### src/rtl/load_store_unit.sv
// Load/store unit: one outstanding RAM access per request, with width/sign handling and a WAIT timeout.
// Define LSU_MISALIGN_TRAP_EN to fault misaligned half/word accesses instead of issuing them.
module load_store_unit #(
  parameter int unsigned ADDR_W      = 25,
  parameter int unsigned TIMEOUT_CYC = 15
) (
  input  logic              clk,
  input  logic              rst_n,
  input  logic              req_valid,
  output logic              req_ready,
  input  logic [31:0]       req_base,
  input  logic [11:0]       req_offset,
  input  logic              req_store,
  input  logic [2:0]        req_funct3,
  input  logic [31:0]       req_wdata,
  input  logic [4:0]        req_rd,
  output logic              rsp_valid,
  input  logic              rsp_ready,
  output logic [31:0]       rsp_data,
  output logic [4:0]        rsp_rd,
  output logic              rsp_err,
  output logic              mem_enable,
  output logic [ADDR_W-1:0] mem_addr,
  output logic [1:0]        mem_oplen,
  output logic              mem_we,
  output logic [31:0]       mem_wdata,
  input  logic              mem_valid,
  input  logic [31:0]       mem_rdata
);

  localparam int unsigned CNT_W = (TIMEOUT_CYC < 2) ? 1 : $clog2(TIMEOUT_CYC);
  localparam logic [CNT_W-1:0] CNT_LAST = CNT_W'(TIMEOUT_CYC - 1);

  typedef enum logic [1:0] {IDLE, ISSUE, WAIT, RESP} state_t;

  state_t           state;
  state_t           state_next;
  logic [31:0]      ea;
  logic [1:0]       oplen_req;
  logic             misalign;
  logic             illegal;
  logic [2:0]       funct3_q;
  logic [4:0]       rd_q;
  logic [CNT_W-1:0] cnt;
  logic             timeout;
  logic [31:0]      load_ext;

  always_comb begin
    ea = req_base + {{20{req_offset[11]}}, req_offset};
    unique case (req_funct3[1:0])
      2'b00:   oplen_req = 2'b00;
      2'b01:   oplen_req = 2'b01;
      default: oplen_req = 2'b11;
    endcase
`ifdef LSU_MISALIGN_TRAP_EN
    misalign = ((oplen_req == 2'b01) && ea[0]) ||
               ((oplen_req == 2'b11) && (ea[1:0] != 2'b00));
`else
    misalign = 1'b0;
`endif
    illegal = ((ea >> ADDR_W) != 32'd0) || misalign;
    if (req_store && (req_funct3 > 3'd2)) illegal = 1'b1;
    if (!req_store && ((req_funct3 == 3'b011) || (req_funct3 == 3'b110) || (req_funct3 == 3'b111)))
      illegal = 1'b1;
  end

  // Upper bytes of mem_rdata beyond the access width never reach rsp_data.
  always_comb begin
    case (funct3_q)
      3'b000:  load_ext = {{24{mem_rdata[7]}}, mem_rdata[7:0]};
      3'b001:  load_ext = {{16{mem_rdata[15]}}, mem_rdata[15:0]};
      3'b100:  load_ext = {24'd0, mem_rdata[7:0]};
      3'b101:  load_ext = {16'd0, mem_rdata[15:0]};
      default: load_ext = mem_rdata;
    endcase
  end

  assign timeout = (cnt == CNT_LAST);

  always_ff @(posedge clk) begin
    if (!rst_n) state <= IDLE;
    else        state <= state_next;
  end

  always_comb begin
    state_next = state;
    unique case (state)
      IDLE:    if (req_valid) state_next = illegal ? RESP : ISSUE;
      ISSUE:   state_next = WAIT;
      WAIT:    if (mem_valid || timeout) state_next = RESP;
      RESP:    if (rsp_ready) state_next = IDLE;
      default: state_next = IDLE;
    endcase
  end

  // req_ready is gated by rst_n so it reads 0 for the whole reset interval.
  always_comb begin
    req_ready  = (state == IDLE) && rst_n;
    mem_enable = (state == ISSUE);
    rsp_valid  = (state == RESP);
  end

  always_ff @(posedge clk) begin
    if (!rst_n) begin
      mem_addr  <= '0;
      mem_we    <= 1'b0;
      mem_oplen <= '0;
      mem_wdata <= '0;
      funct3_q  <= '0;
      rd_q      <= '0;
      cnt       <= '0;
      rsp_err   <= 1'b0;
      rsp_data  <= '0;
      rsp_rd    <= '0;
    end else begin
      unique case (state)
        IDLE: begin
          cnt <= '0;
          if (req_valid) begin
            if (illegal) begin
              rsp_err  <= 1'b1;
              rsp_data <= '0;
              rsp_rd   <= req_store ? 5'd0 : req_rd;
            end else begin
              mem_addr  <= ea[ADDR_W-1:0];
              mem_we    <= req_store;
              mem_oplen <= oplen_req;
              mem_wdata <= req_wdata;
              funct3_q  <= req_funct3;
              rd_q      <= req_rd;
            end
          end
        end
        WAIT: begin
          if (mem_valid) begin
            rsp_err  <= 1'b0;
            rsp_data <= mem_we ? 32'd0 : load_ext;
            rsp_rd   <= mem_we ? 5'd0 : rd_q;
          end else if (timeout) begin
            rsp_err  <= 1'b1;
            rsp_data <= '0;
            rsp_rd   <= mem_we ? 5'd0 : rd_q;
          end else begin
            cnt <= cnt + CNT_W'(1);
          end
        end
        default: ;
      endcase
    end
  end

endmodule

### config.mk
export PLATFORM = asap7
export DESIGN_NAME = load_store_unit
export DESIGN_NICKNAME = d
export VERILOG_FILES = /design/src/rtl/load_store_unit.sv
export SDC_FILE = /design/constraint.sdc
export NUM_CORES = 1
export LEC_CHECK = 0
export BUFFER_PORTS_ARGS = -buffer_cell BUFx2_ASAP7_75t_R
export CAP_MARGIN = 20
export CORE_UTILIZATION = 35
export CORNER = WC
export CTS_BUF_LIST = BUFx4_ASAP7_75t_R BUFx8_ASAP7_75t_R
export DETAILED_ROUTE_END_ITERATION = 16
export GPL_TIMING_DRIVEN = 0
export SLEW_MARGIN = 20
export SYNTH_ARGS = -nofsm -noshare
export SYNTH_HDL_FRONTEND = slang
export SYNTH_SLANG_ARGS = --single-unit
### constraint.sdc
# times in ps, capacitances in fF
create_clock -name clk -period 1550 [get_ports clk]
set_clock_uncertainty 5 [all_clocks]
set_input_delay 77.5 -clock clk [delete_from_list [all_inputs] [get_ports clk]]
set_output_delay 77.5 -clock clk [all_outputs]
set_load 0.5 [all_outputs]
---- Word level (Yosys, flattened, before mapping) ----
Index checks and enable logic that the tools add are counted.
storage, ports and cells
  register bits after elaboration ......... 112
  input port bits ......................... 122
  word-level logic and storage cells ...... 79
cells by class
  add/sub/neg operators ................... 2
  $lt $le $gt $ge ......................... 1
  eq/ne operators ......................... 18
  mux-type cells .......................... 30
  bitwise gates (word level) .............. 1
  reduce and logical (&&, ||, !) cells .... 16
operators with widths
  kind                 count
  $mux 32              5
  $pmux 32 s4          1
  $pmux 32 s2          1
  $add 32x32->32       1
  $reduce_bool 32->1   1
  $mux 5               6
  $eq 3x3->1 const B   4
  $ne 2x2->1 const B   5
  $pmux 5 s2           1
  $reduce_and 3->1     3
  $mux 2               4
  $mux 4               2
  $pmux 2 s4           1
  $pmux 4 s2           1
  $mux 1               6
  $add 4x1->4 const B  1
  $eq 2x1->1 const B   2
  $eq 2x2->1 const B   2
  $eq 4x4->1 const B   1
  $logic_not 2->1      2
  $pmux 2 s2           1
  $reduce_and 4->1     1
  $eq 3x1->1 const B   1
  $eq 3x2->1 const B   1
  other kinds (10)     14

---- Depth between registers and ports, before layout ----
Gate-level depths: netlist of run 1.
  depth in word-level cells ............... 8
  gate-level depth with buffers ........... 14
  gate-level depth less buffers ........... 11

---- Least setup slack after synthesis of run 1 ----
OpenSTA, ideal clock, no wires.
  kind .................................... input to register
  start ................................... input req_base[0]
  end ..................................... register mem_oplen[0]
  setup time .............................. 8.2 ps
  arrival time ............................ 707.2 ps
  path slack .............................. 829.6 ps
  stages .................................. 14
  buffers on the path ..................... 3
  cells stage by stage .................... AND2x2 > FAx1 > INVx1 > AO221x1 > AO211x2 > OA211x2 > AO21x1 > OR5x1 > OR3x1 > BUFx6f > BUFx6f > OR5x1 > OA211x2 > BUFx3
between the ends
  word-level cells in the longest chain between the ends .. 6
RTL lines
  element                            RTL line  RTL
  start: declaration                 11        input logic [31:0] req_base,
  $add 32x32->32                     49        ea = req_base + {{20{req_offset[11]}}, req_offset};
  $reduce_bool 32->1                 61        illegal = ((ea >> ADDR_W) != 32'd0) || misalign;
  $mux 1                             62        if (req_store && (req_funct3 > 3'd2)) illegal = 1'b1;
  $mux 1                             63        if (!req_store && ((req_funct3 == 3'b011) || (req_funct3 == 3'b110) || (req_funct3 == 3'b111)))
  $not 1->1 (no source line)         n/a
  $reduce_and 3->1 (no source line)  n/a
  end signal: assignment             127       mem_oplen <= oplen_req;
  end: declaration                   24        output logic [1:0] mem_oplen,
No other way between the ends.
A chain may end at the register's enable or synchronous reset.

---- Worst setup path after layout of run 1 ----
  start ................................... register state[0]
  end ..................................... register mem_addr[15]
between the ends
  word-level cells in the longest chain between the ends .. 2
RTL lines
  element                            RTL line  RTL
  start: declaration                 36        state_t state;
  start signal: assignment           82        else state <= state_next;
  $logic_not 2->1                    116       unique case (state)
  $reduce_and 3->1 (no source line)  n/a
  end signal: assignment             125       mem_addr <= ea[ADDR_W-1:0];
  end: declaration                   23        output logic [ADDR_W-1:0] mem_addr,
No other way between the ends.

==> flow_summary.yaml, run 1 <==
worst_setup_path:
  cp_top_family: "simple AND/OR/NAND/NOR gates"
  cp_max_fo: 10
  crit_path_top_delay_cell: "DFFHQNx1"
  crit_chain: "BUFx2 -> NAND2x1 -> AO21x1 -> NOR2x1 -> OA31x2 -> AOI221x1 -> OR5x1 -> OR3x1 -> BUFx6f -> NOR3x2 -> BUFx2 -> OA211x2 -> BUFx2"
  required_ps: 1627
  rr_worst_depth: 13
  worst_setup_path_end_kind: "flop"
  path_class: "reg2reg"
  max_stage_delay_ps: 83
  path_depth: 13
  startpoint_type: "flop"
  rrSetupSlack_ps: 833
  crit_path_frequent_cell: "BUFx2"
  arrival_ps: 794
  path_buf_inv: 4
pwr:
  power_mw: 0.154
  cellLeakagePower_nw: 1820
  ir_drop_v: 0.000370
  power.density_nw_per_um2: 1110
hold_path:
  hp-class: "in2reg"
  whs_path_depth: 3
timing:
  tns_ps: 0
  tightest_slew_ps: 109
  whs_ps: 10.8
  grt_setup_unrepaired: "false"
  setup_viol_count_final: 0
  post-route-period-util_pct: 46.3
  fin_crit_ps: 717
  drv_slew: 0
  hold_viol_final: 0
  max-slew-margin-rel_pct: 65.9
  timing.fmax_mhz: 1390
synth:
  synth_nets: 1101
  synth_top_area_share_pct: 27.9
  synthesis.area_um2: 116
  ys.warnings.count: 1
  syn_area_per_cell_um2: 0.119
  yosysSeqAreaShare_pct: 27.9
  ys_types: 42
  ys_ff_latch: 111
  synth_area_leaders: "DFFHQNx1, OA211x2, OR4x1, BUFx2, INVx1"
  synthCells: 978
  synth_top_area_cell: "DFFHQNx1"
drt:
  route.detailed.drc: 0
  wl_um: 3020
  dr.first_iter.drc_count: 193
  ant_nets: 0
  dr.pass1.iters: 4
  via_per_inst: 7.08
  avgRoutedWirePerCell_um: 2.25
  routed-via-count: 9535
clock_network:
  cts_tree: "done"
  path_clk_slew_ps: 51
  htreeDepth: 3
  clk_latency_ps: 102
  numCtsBuffers: 9
  cts_resized: 0
  clockBufferDepth: 2
  cts_root_buf: "BUFx4"
  cts_setup_buffers: 0
  cts_sinks: 111
placement:
  dpl.hpwl_um: 2430
  numPortBuffers: 208
  globalplace.congestion: 0.587
  placed_cells: 1320
global_routing:
  grt_pass1_vias: 8762
  grt.overflow.total: 0
  globalRouteTotalUtil_pct: 8.77
  grt_start_max_net_pins: 19
  grt_pass1_wl_um: 4580
flow_run:
  maxCapViolations: 0
status:
  status: "finished, final reports clean"
floorplanning:
  ios: 223
  core_area_um2: 328
  dieArea_um2: 409
  initial_core_util_pct: 35.4
  die_w_um: 20.2
  rows: 67
  die_y_um: 20.2
cells_and_area:
  area_growth_pct: 18.8
  post_layout_nonfiller_instances: 1346
  diodes: 0
  drive_above_1_share_pct: 48.4
  final_nets: 1330
  nFillCells: 1727
[power by group]
| part | internal, mW | switching (mW) |
|---|---|---|
| registers | 0.0683 | 0.000719 |
| logic | 0.0214 | 0.0233 |
| clock network | 0.0141 | 0.0241 |
| total | 0.104 | 0.0480 |
[worst register-to-register path, delay by kind of cell, from the launching register on]
kind            cells  stage delay [ps]
flops               1               83
simple gates        5              249
compound gates      4              182
buf+inv             4              179
[routing by layer]
layer | wire length, um | GRT usage, % | vias up | share of wire, %
M7 | 6 | 0 | - | 0.20
M6 | 0 | 0 | 4 | 0
M5 | 121 | 2.75 | 4 | 4.0
M4 | 296 | 2.67 | 122 | 9.8
M3 | 1330 | 16.0 | 532 | 44
M2 | 1260 | 21.5 | 5060 | 42
M1 | - | - | 3813 | -
[cell usage in the layout (no fill, tap or decap), drive strengths merged, types with 3 or more instances in the layout]
cell type,synthesis,routed
OA211,73,73
OA31,7,7
AO21,57,57
XOR2,20,20
OR4,83,83
OR3,29,29
OAI21,42,42
AOI211,4,4
AOI22,6,6
OA21,21,21
AO22,4,4
AO211,4,4
AND2,32,32
AO221,5,5
OR5,15,15
OAI22,6,6
OR2,11,11
AO32,5,5
NAND2,60,60
AND3,15,15
NOR3,8,8
DFFHQN,111,111
AND5,3,3
BUF,136,366
AOI21,6,6
XNOR2,36,36
NOR2,17,17
AO31,5,5
AND4,14,14
INV,134,137
[cell usage after synthesis, drive strengths merged]
cell / n
INV: 134
OR5: 15
AO31: 5
FA: 1
BUF: 136
NOR3: 8
OA22: 1
OA21: 21
AOI21: 6
AO32: 5
DFFHQN: 111
NAND2: 60
NOR2: 17
AND3: 15
AND2: 32
OAI21: 42
XNOR2: 36
AOI22: 6
AOI211: 4
AO222: 1
OA211: 73
AO22: 4
AOI221: 1
OAI22: 6
MAJ: 2
AND5: 3
OR4: 83
OA222: 1
AO211: 4
AO221: 5
OR2: 11
AO21: 57
XOR2: 20
AND4: 14
OR3: 29
NAND3: 2
OA31: 7
[cells by family (layout without fill, tap and decap cells)]
family | Yosys count | after routing | share of synthesized area [%]
buffers and inverters | 270 | 504 | 14.1
xor gates and xnor gates | 56 | 56 | 7.73
AOI/OAI and AO/OA | 249 | 249 | 25.7
DFF | 111 | 111 | 27.9
adders and majority gates | 3 | 3 | 0.402
and+or+nand+nor | 289 | 289 | 24.2
[final timing paths]
kind | to | startpoint
hold reg to reg | rsp_data[30]$_SDFFE_PN0P_ | rsp_data[30]$_SDFFE_PN0P_
setup / recovery | mem_addr[15]$_SDFFE_PN0P_ | state[0]$_SDFFE_PN0P_
hold / removal | state[0]$_SDFFE_PN0P_ | rsp_ready
setup reg to reg | mem_addr[15]$_SDFFE_PN0P_ | state[0]$_SDFFE_PN0P_
[final cells by class]
class | count | area, um^2 | area share (%)
flip-flops and latches | 111 | 32.4 | 23.5
well taps | 134 | 3.91 | 2.83
inverters | 134 | 5.88 | 4.26
plain buffers | 136 | 10.5 | 7.59
multi-input cells | 597 | 67.4 | 48.9
clock inverters | 4 | 0.656 | 0.475
clock buffers | 12 | 1.37 | 0.993
repair buffers | 218 | 15.9 | 11.5
[sequential cells by signal (all words and copies together) (netlist names), 2 cells and up]
signal,count
mem_wdata,32
rsp_data,32
mem_addr,25
rd_q,5
rsp_rd,5
cnt,4
funct3_q,3
state,2
[stage by stage]
stage	area, um^2	util (%)	setup WS [ps]
finish	138	42.0	833
global route	138	42.0	802
CTS	138	42.0	830
detailed placement	135	41.2	743
global placement	135	41.2	747
floorplan	116	-	830
[what timing repair did]
item	CTS	global route
hold buffers	9	1
endpoints found under the setup margin	0	0
endpoints found under the hold margin	9	1
Note: power is estimated with default switching activity, not from simulation.
==> inputs of run 2 (changes only) <==
==> constraint.sdc (replaced) <==
# times in ps, capacitances in fF
create_clock -name clk -period 624 [get_ports clk]
set_clock_uncertainty 5 [all_clocks]
set_input_delay 31.2 -clock clk [delete_from_list [all_inputs] [get_ports clk]]
set_output_delay 31.2 -clock clk [all_outputs]
set_load 0.5 [all_outputs]
==> run 2 against run 1 <==
Net effect:
- flip-flop and latch count stayed put
- cell count grew 6.4%
- clock power up 150%
- the run now ends with negative setup slack unresolved
- die area unchanged
- combinational power rose to 2.7 times the previous value
- largest cell class unchanged
- global-route usage increased by 0.35 points
- final area up 7.7%
- routed wire length up 3.6%
==> flow_summary.yaml, run 2 (same netlist as run 1, synthesis figures left out) <==
floorplanning:
  dieArea_um2: 409
  rows: 67
  die_y_um: 20.2
  ios: 223
  initial_core_util_pct: 35.4
  core_area_um2: 328
  die_w_um: 20.2
timing:
  timing.fmax_mhz: 1590
  setup_viol_count_final: 6
  grt_setup_unrepaired: "true"
  tightest_slew_ps: 107
  fin_ws_ps: -3.48
  max-slew-margin-rel_pct: 66.7
  post-route-period-util_pct: 101
  whs_ps: 8.50
  drv_slew: 0
  hold_viol_final: 0
  fin_crit_ps: 627
  tns_ps: -8.92
worst_setup_path:
  cp_max_fo: 10
  path_class: "reg2reg"
  cp_top_family: "simple AND/OR/NAND/NOR gates"
  required_ps: 723
  crit_path_frequent_cell: "BUFx6f"
  path_buf_inv: 4
  arrival_ps: 726
  max_stage_delay_ps: 89
  crit_path_top_delay_cell: "DFFHQNx1"
  crit_chain: "BUFx6f -> NAND2x2 -> AO21x2 -> NOR2x1 -> OA31x2 -> AOI221x1 -> OR5x1 -> OR3x1 -> BUFx6f -> BUFx12f -> OR4x1 -> OA211x2 -> BUFx3"
  startpoint_type: "flop"
  worst_setup_path_end_kind: "flop"
clock_network:
  clockBufferDepth: 2
  numCtsBuffers: 9
  path_clk_slew_ps: 52
  cts_root_buf: "BUFx4"
  htreeDepth: 3
  cts_tree: "done"
  clk_latency_ps: 104
  cts_sinks: 111
global_routing:
  grt.overflow.total: 0
  grt_pass1_vias: 9227
  grt_pass1_wl_um: 4760
  globalRouteTotalUtil_pct: 9.13
  grt_start_max_net_pins: 21
drt:
  avgRoutedWirePerCell_um: 2.19
  m4_length_um: 312
  wl_m3_um: 1430
  ant_nets: 0
  dr.pass1.iters: 4
  dr.first_iter.drc_count: 186
  via_per_inst: 6.89
  route.detailed.drc: 0
  wl_um: 3130
  wl_m2_um: 1280
  routed-via-count: 9865
cells_and_area:
  post_layout_nonfiller_instances: 1432
  diodes: 0
  final_util_pct: 45.3
  nFillCells: 1660
  drive_above_1_share_pct: 52.0
  mostFrequentLayoutCells: "BUFx2, INVx1, DFFHQNx1"
  final_nets: 1416
  area_growth_pct: 27.9
  multi_input_comb_area_um2: 67.9
  final_common_cell: "BUFx2"
  seqCellArea_um2: 32.4
  design_area_um2: 149
  reg.largest.list: "mem_wdata: 32 flops, rsp_data: 32 flops, mem_addr: 25 flops"
placement:
  dpl.hpwl_um: 2410
  placed_cells: 1320
  globalplace.congestion: 0.581
  place_area_um2: 136
  pre_cts_slack_ps: -125
  numPortBuffers: 208
pwr:
  power.density_nw_per_um2: 2640
  cellLeakagePower_nw: 2060
  ir_drop_v: 0.00101
  power_mw: 0.393
status:
  status: "finished, violations left"
  violations: "negative setup slack"
hold_path:
  hp-class: "in2reg"
flow_run:
  maxCapViolations: 0
## run 2: cell types whose count changed in the layout (fill, tap and decap cells not counted), moves of 2 or more
cell,delta
BUFx6f,+16
BUFx3,+38
BUFx2,+19
BUFx12f,+8
BUFx4f,+4
INVx6,-2
## run 2: what timing repair did
action                                 4_1_cts  5_1_grt
setup buffers                                7        6
endpoints found under the hold margin       40        1
setup endpoints to repair                  104       96
gates cloned                                 3        2
hold buffers                                84        1
gates resized for setup                     41       53
pin swaps                                    7       19
## run 2: worst reg2reg max path: cells and delay by family, from the launching register on
kind | cells | stage delay [ps]
AO/OA/AOI/OAI | 4 | 168
buffers and inverters | 4 | 139
flip-flops | 1 | 89
AND/OR/NAND/NOR | 5 | 227
## run 2: area by class of cell
class	count	share of cell area, %
Multi-Input combinational cell	598	45.7
Sequential cell	111	21.8
Timing Repair Buffer	310	15.6
Buffer	129	8.61
Inverter	134	3.95
Tap cell	134	2.63
Clock inverter	6	1.00
Clock buffer	10	0.736
## run 2: power breakdown
part,switching (mW),internal [mW],total [mW],leakage [nW]
combinational,0.0615,0.0632,0.126,1750
clock,0.0633,0.0313,0.0946,30.9
sequential,0.00183,0.170,0.172,281
total,0.127,0.264,0.393,2060
## run 2: worst paths after layout
path | to | cells past startpoint | from | slack [ps]
hold / removal | rsp_err$_SDFFE_PN0P_ | 5 | mem_valid | 8
setup reg to reg | funct3_q[1]$_SDFFE_PN0P_ | 13 | state[0]$_SDFFE_PN0P_ | -3
hold reg to reg | rsp_data[1]$_SDFFE_PN0P_ | 1 | rsp_data[1]$_SDFFE_PN0P_ | 70
setup / recovery | funct3_q[1]$_SDFFE_PN0P_ | 13 | state[0]$_SDFFE_PN0P_ | -3
## run 2: metal layers
layer | share of wire (%) | vias to the layer above | GRT usage (%)
M4 | 10 | 129 | 3.21
M5 | 3.7 | 2 | 2.56
M1 | - | 3987 | -
M7 | 0 | - | 0
M3 | 46 | 571 | 17.3
M6 | 0 | 0 | 0
M2 | 41 | 5176 | 21.5
==> inputs of run 3 (changes only) <==
==> constraint.sdc (replaced) <==
# times in ps, capacitances in fF
create_clock -name clk -period 655 [get_ports clk]
set_clock_uncertainty 5 [all_clocks]
set_input_delay 32.75 -clock clk [delete_from_list [all_inputs] [get_ports clk]]
set_output_delay 32.75 -clock clk [all_outputs]
set_load 0.5 [all_outputs]
==> run 3 against run 2 <==
Net effect:
- the flow now finishes without violations
- non-clock buffer count shrank 18
- sequential power shrank 5%
- clock-buffer cell count grew 1
- critical endpoint is now mem_addr[0]$_SDFFE_PN0P_
- routed wire length shrank 1.6%
- clock power shrank 6.9%
- worst setup slack gained 13 ps
- largest power group unchanged
- hold slack lost 5.5 ps
- utilization shrank 1.1 points
==> flow_summary.yaml, run 3 (same netlist as run 1, synthesis figures left out) <==
worst_setup_path:
  max_stage_delay_ps: 79
  crit_chain: "BUFx2 -> AND2x4 -> FAx1 -> INVx1 -> AO221x1 -> AO211x2 -> OA211x2 -> AO21x1 -> OR5x1 -> OR3x1 -> BUFx6f -> BUFx4f -> OR4x1 -> OA211x2 -> BUFx2"
  worst_setup_path_end_kind: "flop"
  cp_max_fo: 10
  crit_start: "req_base[0]"
  r2r-start: "state[1]$_SDFFE_PN0P_"
  startpoint_type: "primary input"
  crit_path_top_delay_cell: "OR5x1"
  required_ps: 754
  arrival_ps: 744
  path_class: "in2reg"
clock_network:
  numCtsBuffers: 9
  clk_latency_ps: 103
  cts_tree: "done"
  cts_sinks: 111
  cts_root_buf: "BUFx4"
  htreeDepth: 3
  path_clk_slew_ps: 49
  clockBufferDepth: 2
hold_path:
  min_from: "mem_rdata[27]"
  hp-class: "in2reg"
timing:
  tns_ps: 0
  hold_viol_final: 0
  tightest_slew_ps: 112
  grt_setup_unrepaired: "true"
  fin_crit_ps: 645
  drv_slew: 0
  timing.fmax_mhz: 1550
  setup_viol_count_final: 0
  max-slew-margin-rel_pct: 65.1
  post-route-period-util_pct: 98.5
cells_and_area:
  area_growth_pct: 24.9
  final_util_pct: 44.2
  drive_above_1_share_pct: 51.3
  final_nets: 1398
  diodes: 0
  reg.largest.list: "mem_wdata: 32 flops, rsp_data: 32 flops, mem_addr: 25 flops"
  final_common_cell: "BUFx2"
  nFillCells: 1759
  mostFrequentLayoutCells: "BUFx2, INVx1, DFFHQNx1"
global_routing:
  grt_start_max_net_pins: 20
  globalRouteTotalUtil_pct: 8.91
  grt.overflow.total: 0
  grt_pass1_vias: 9193
  grt_pass1_wl_um: 4680
floorplanning:
  die_y_um: 20.2
  die_w_um: 20.2
  dieArea_um2: 409
  initial_core_util_pct: 35.4
  core_area_um2: 328
  ios: 223
  rows: 67
pwr:
  cellLeakagePower_nw: 1940
  ir_drop_v: 0.000971
  power.density_nw_per_um2: 2530
placement:
  dpl.hpwl_um: 2420
  globalplace.congestion: 0.581
  numPortBuffers: 208
drt:
  dr.pass1.iters: 5
  avgRoutedWirePerCell_um: 2.18
  route.detailed.drc: 0
  wl_um: 3080
  via_per_inst: 6.98
  dr.first_iter.drc_count: 208
  routed-via-count: 9865
  ant_nets: 0
status:
  status: "finished, final reports clean"
flow_run:
  maxCapViolations: 0
-- run 3: cell count changes in the layout (fill, tap and decap cells not counted) --
cell          previous run  this run
BUFx3                   61        17
BUFx2                  347       382
BUFx6f                  19        12
BUFx12f                  8         2
BUFx4f                   4         8
CKINVDCx5p33             1         3
BUFx4                    9        10
CKINVDCx10               1         0
CKINVDCx6p67             1         0
INVx4                    1         0
-- run 3: worst paths after layout --
path / end / slack [ps] / cells past startpoint
worst max-delay path: mem_addr[0]$_SDFFE_PN0P_ / 10 / 15
worst min-delay path: rsp_data[27]$_SDFFE_PN0P_ / 3 / 5
worst max register to register: mem_addr[0]$_SDFFE_PN0P_ / 11 / 13
worst min register to register: rsp_data[2]$_SDFFE_PN0P_ / 71 / 1
-- run 3: power by group --
group	total [mW]	switching (mW)	internal, mW
Combinational	0.116	0.0575	0.0566
Sequential	0.164	0.00178	0.162
Clock	0.0881	0.0578	0.0303
Total	0.367	0.117	0.248
-- run 3: metal layers --
| layer | global-route usage [%] | routed length [um] |
|---|---|---|
| M2 | 21.1 | 1270 |
| M3 | 16.7 | 1390 |
| M4 | 3.37 | 311 |
| M5 | 2.26 | 105 |
| M6 | 0 | 0 |
| M7 | 0 | 3 |
-- run 3: critical path, delay by kind of cell --
kind | cells | cell delay [ps]
AO/OA/AOI/OAI | 5 | 265
AND/OR/NAND/NOR | 4 | 237
buffers and inverters | 5 | 162
adder cells (fa/ha/maj) | 1 | 42
-- run 3: stage by stage --
stage	hold slack, ps	setup WS [ps]	power (mW)	instance area (um^2)	cells
after floorplan	22.5	-3.73	0.251	117	978
after detailed placement	54.6	-94.4	0.278	136	1320
after global placement	52.5	-93.3	0.277	136	1320
after CTS	0.0436	0.125	0.367	144	1403
final	2.99	9.86	0.367	145	1414
after global routing	-0.340	-4.88	0.379	145	1414
-- run 3: final cells by class --
cell class              instances  area (um^2)  share of cell area [%]
plain buffers                 136         11.7                    8.06
clock buffers                  11         1.20                   0.824
clock inverters                 5         1.34                   0.924
inverters                     134         5.88                    4.05
multi-input cells             598         67.9                    46.8
flip-flops and latches        111         32.4                    22.3
well taps                     134         3.91                    2.69
repair buffers                285         20.8                    14.4
-- run 3: timing repair --
item | CTS | global route
setup buffers | 3 | 3
hold endpoints to repair | 40 | 7
hold buffers | 63 | 7
gates cloned | 1 | 1
resized for setup | 24 | 11
setup endpoints to repair | 98 | 75
pin swaps | 0 | 2
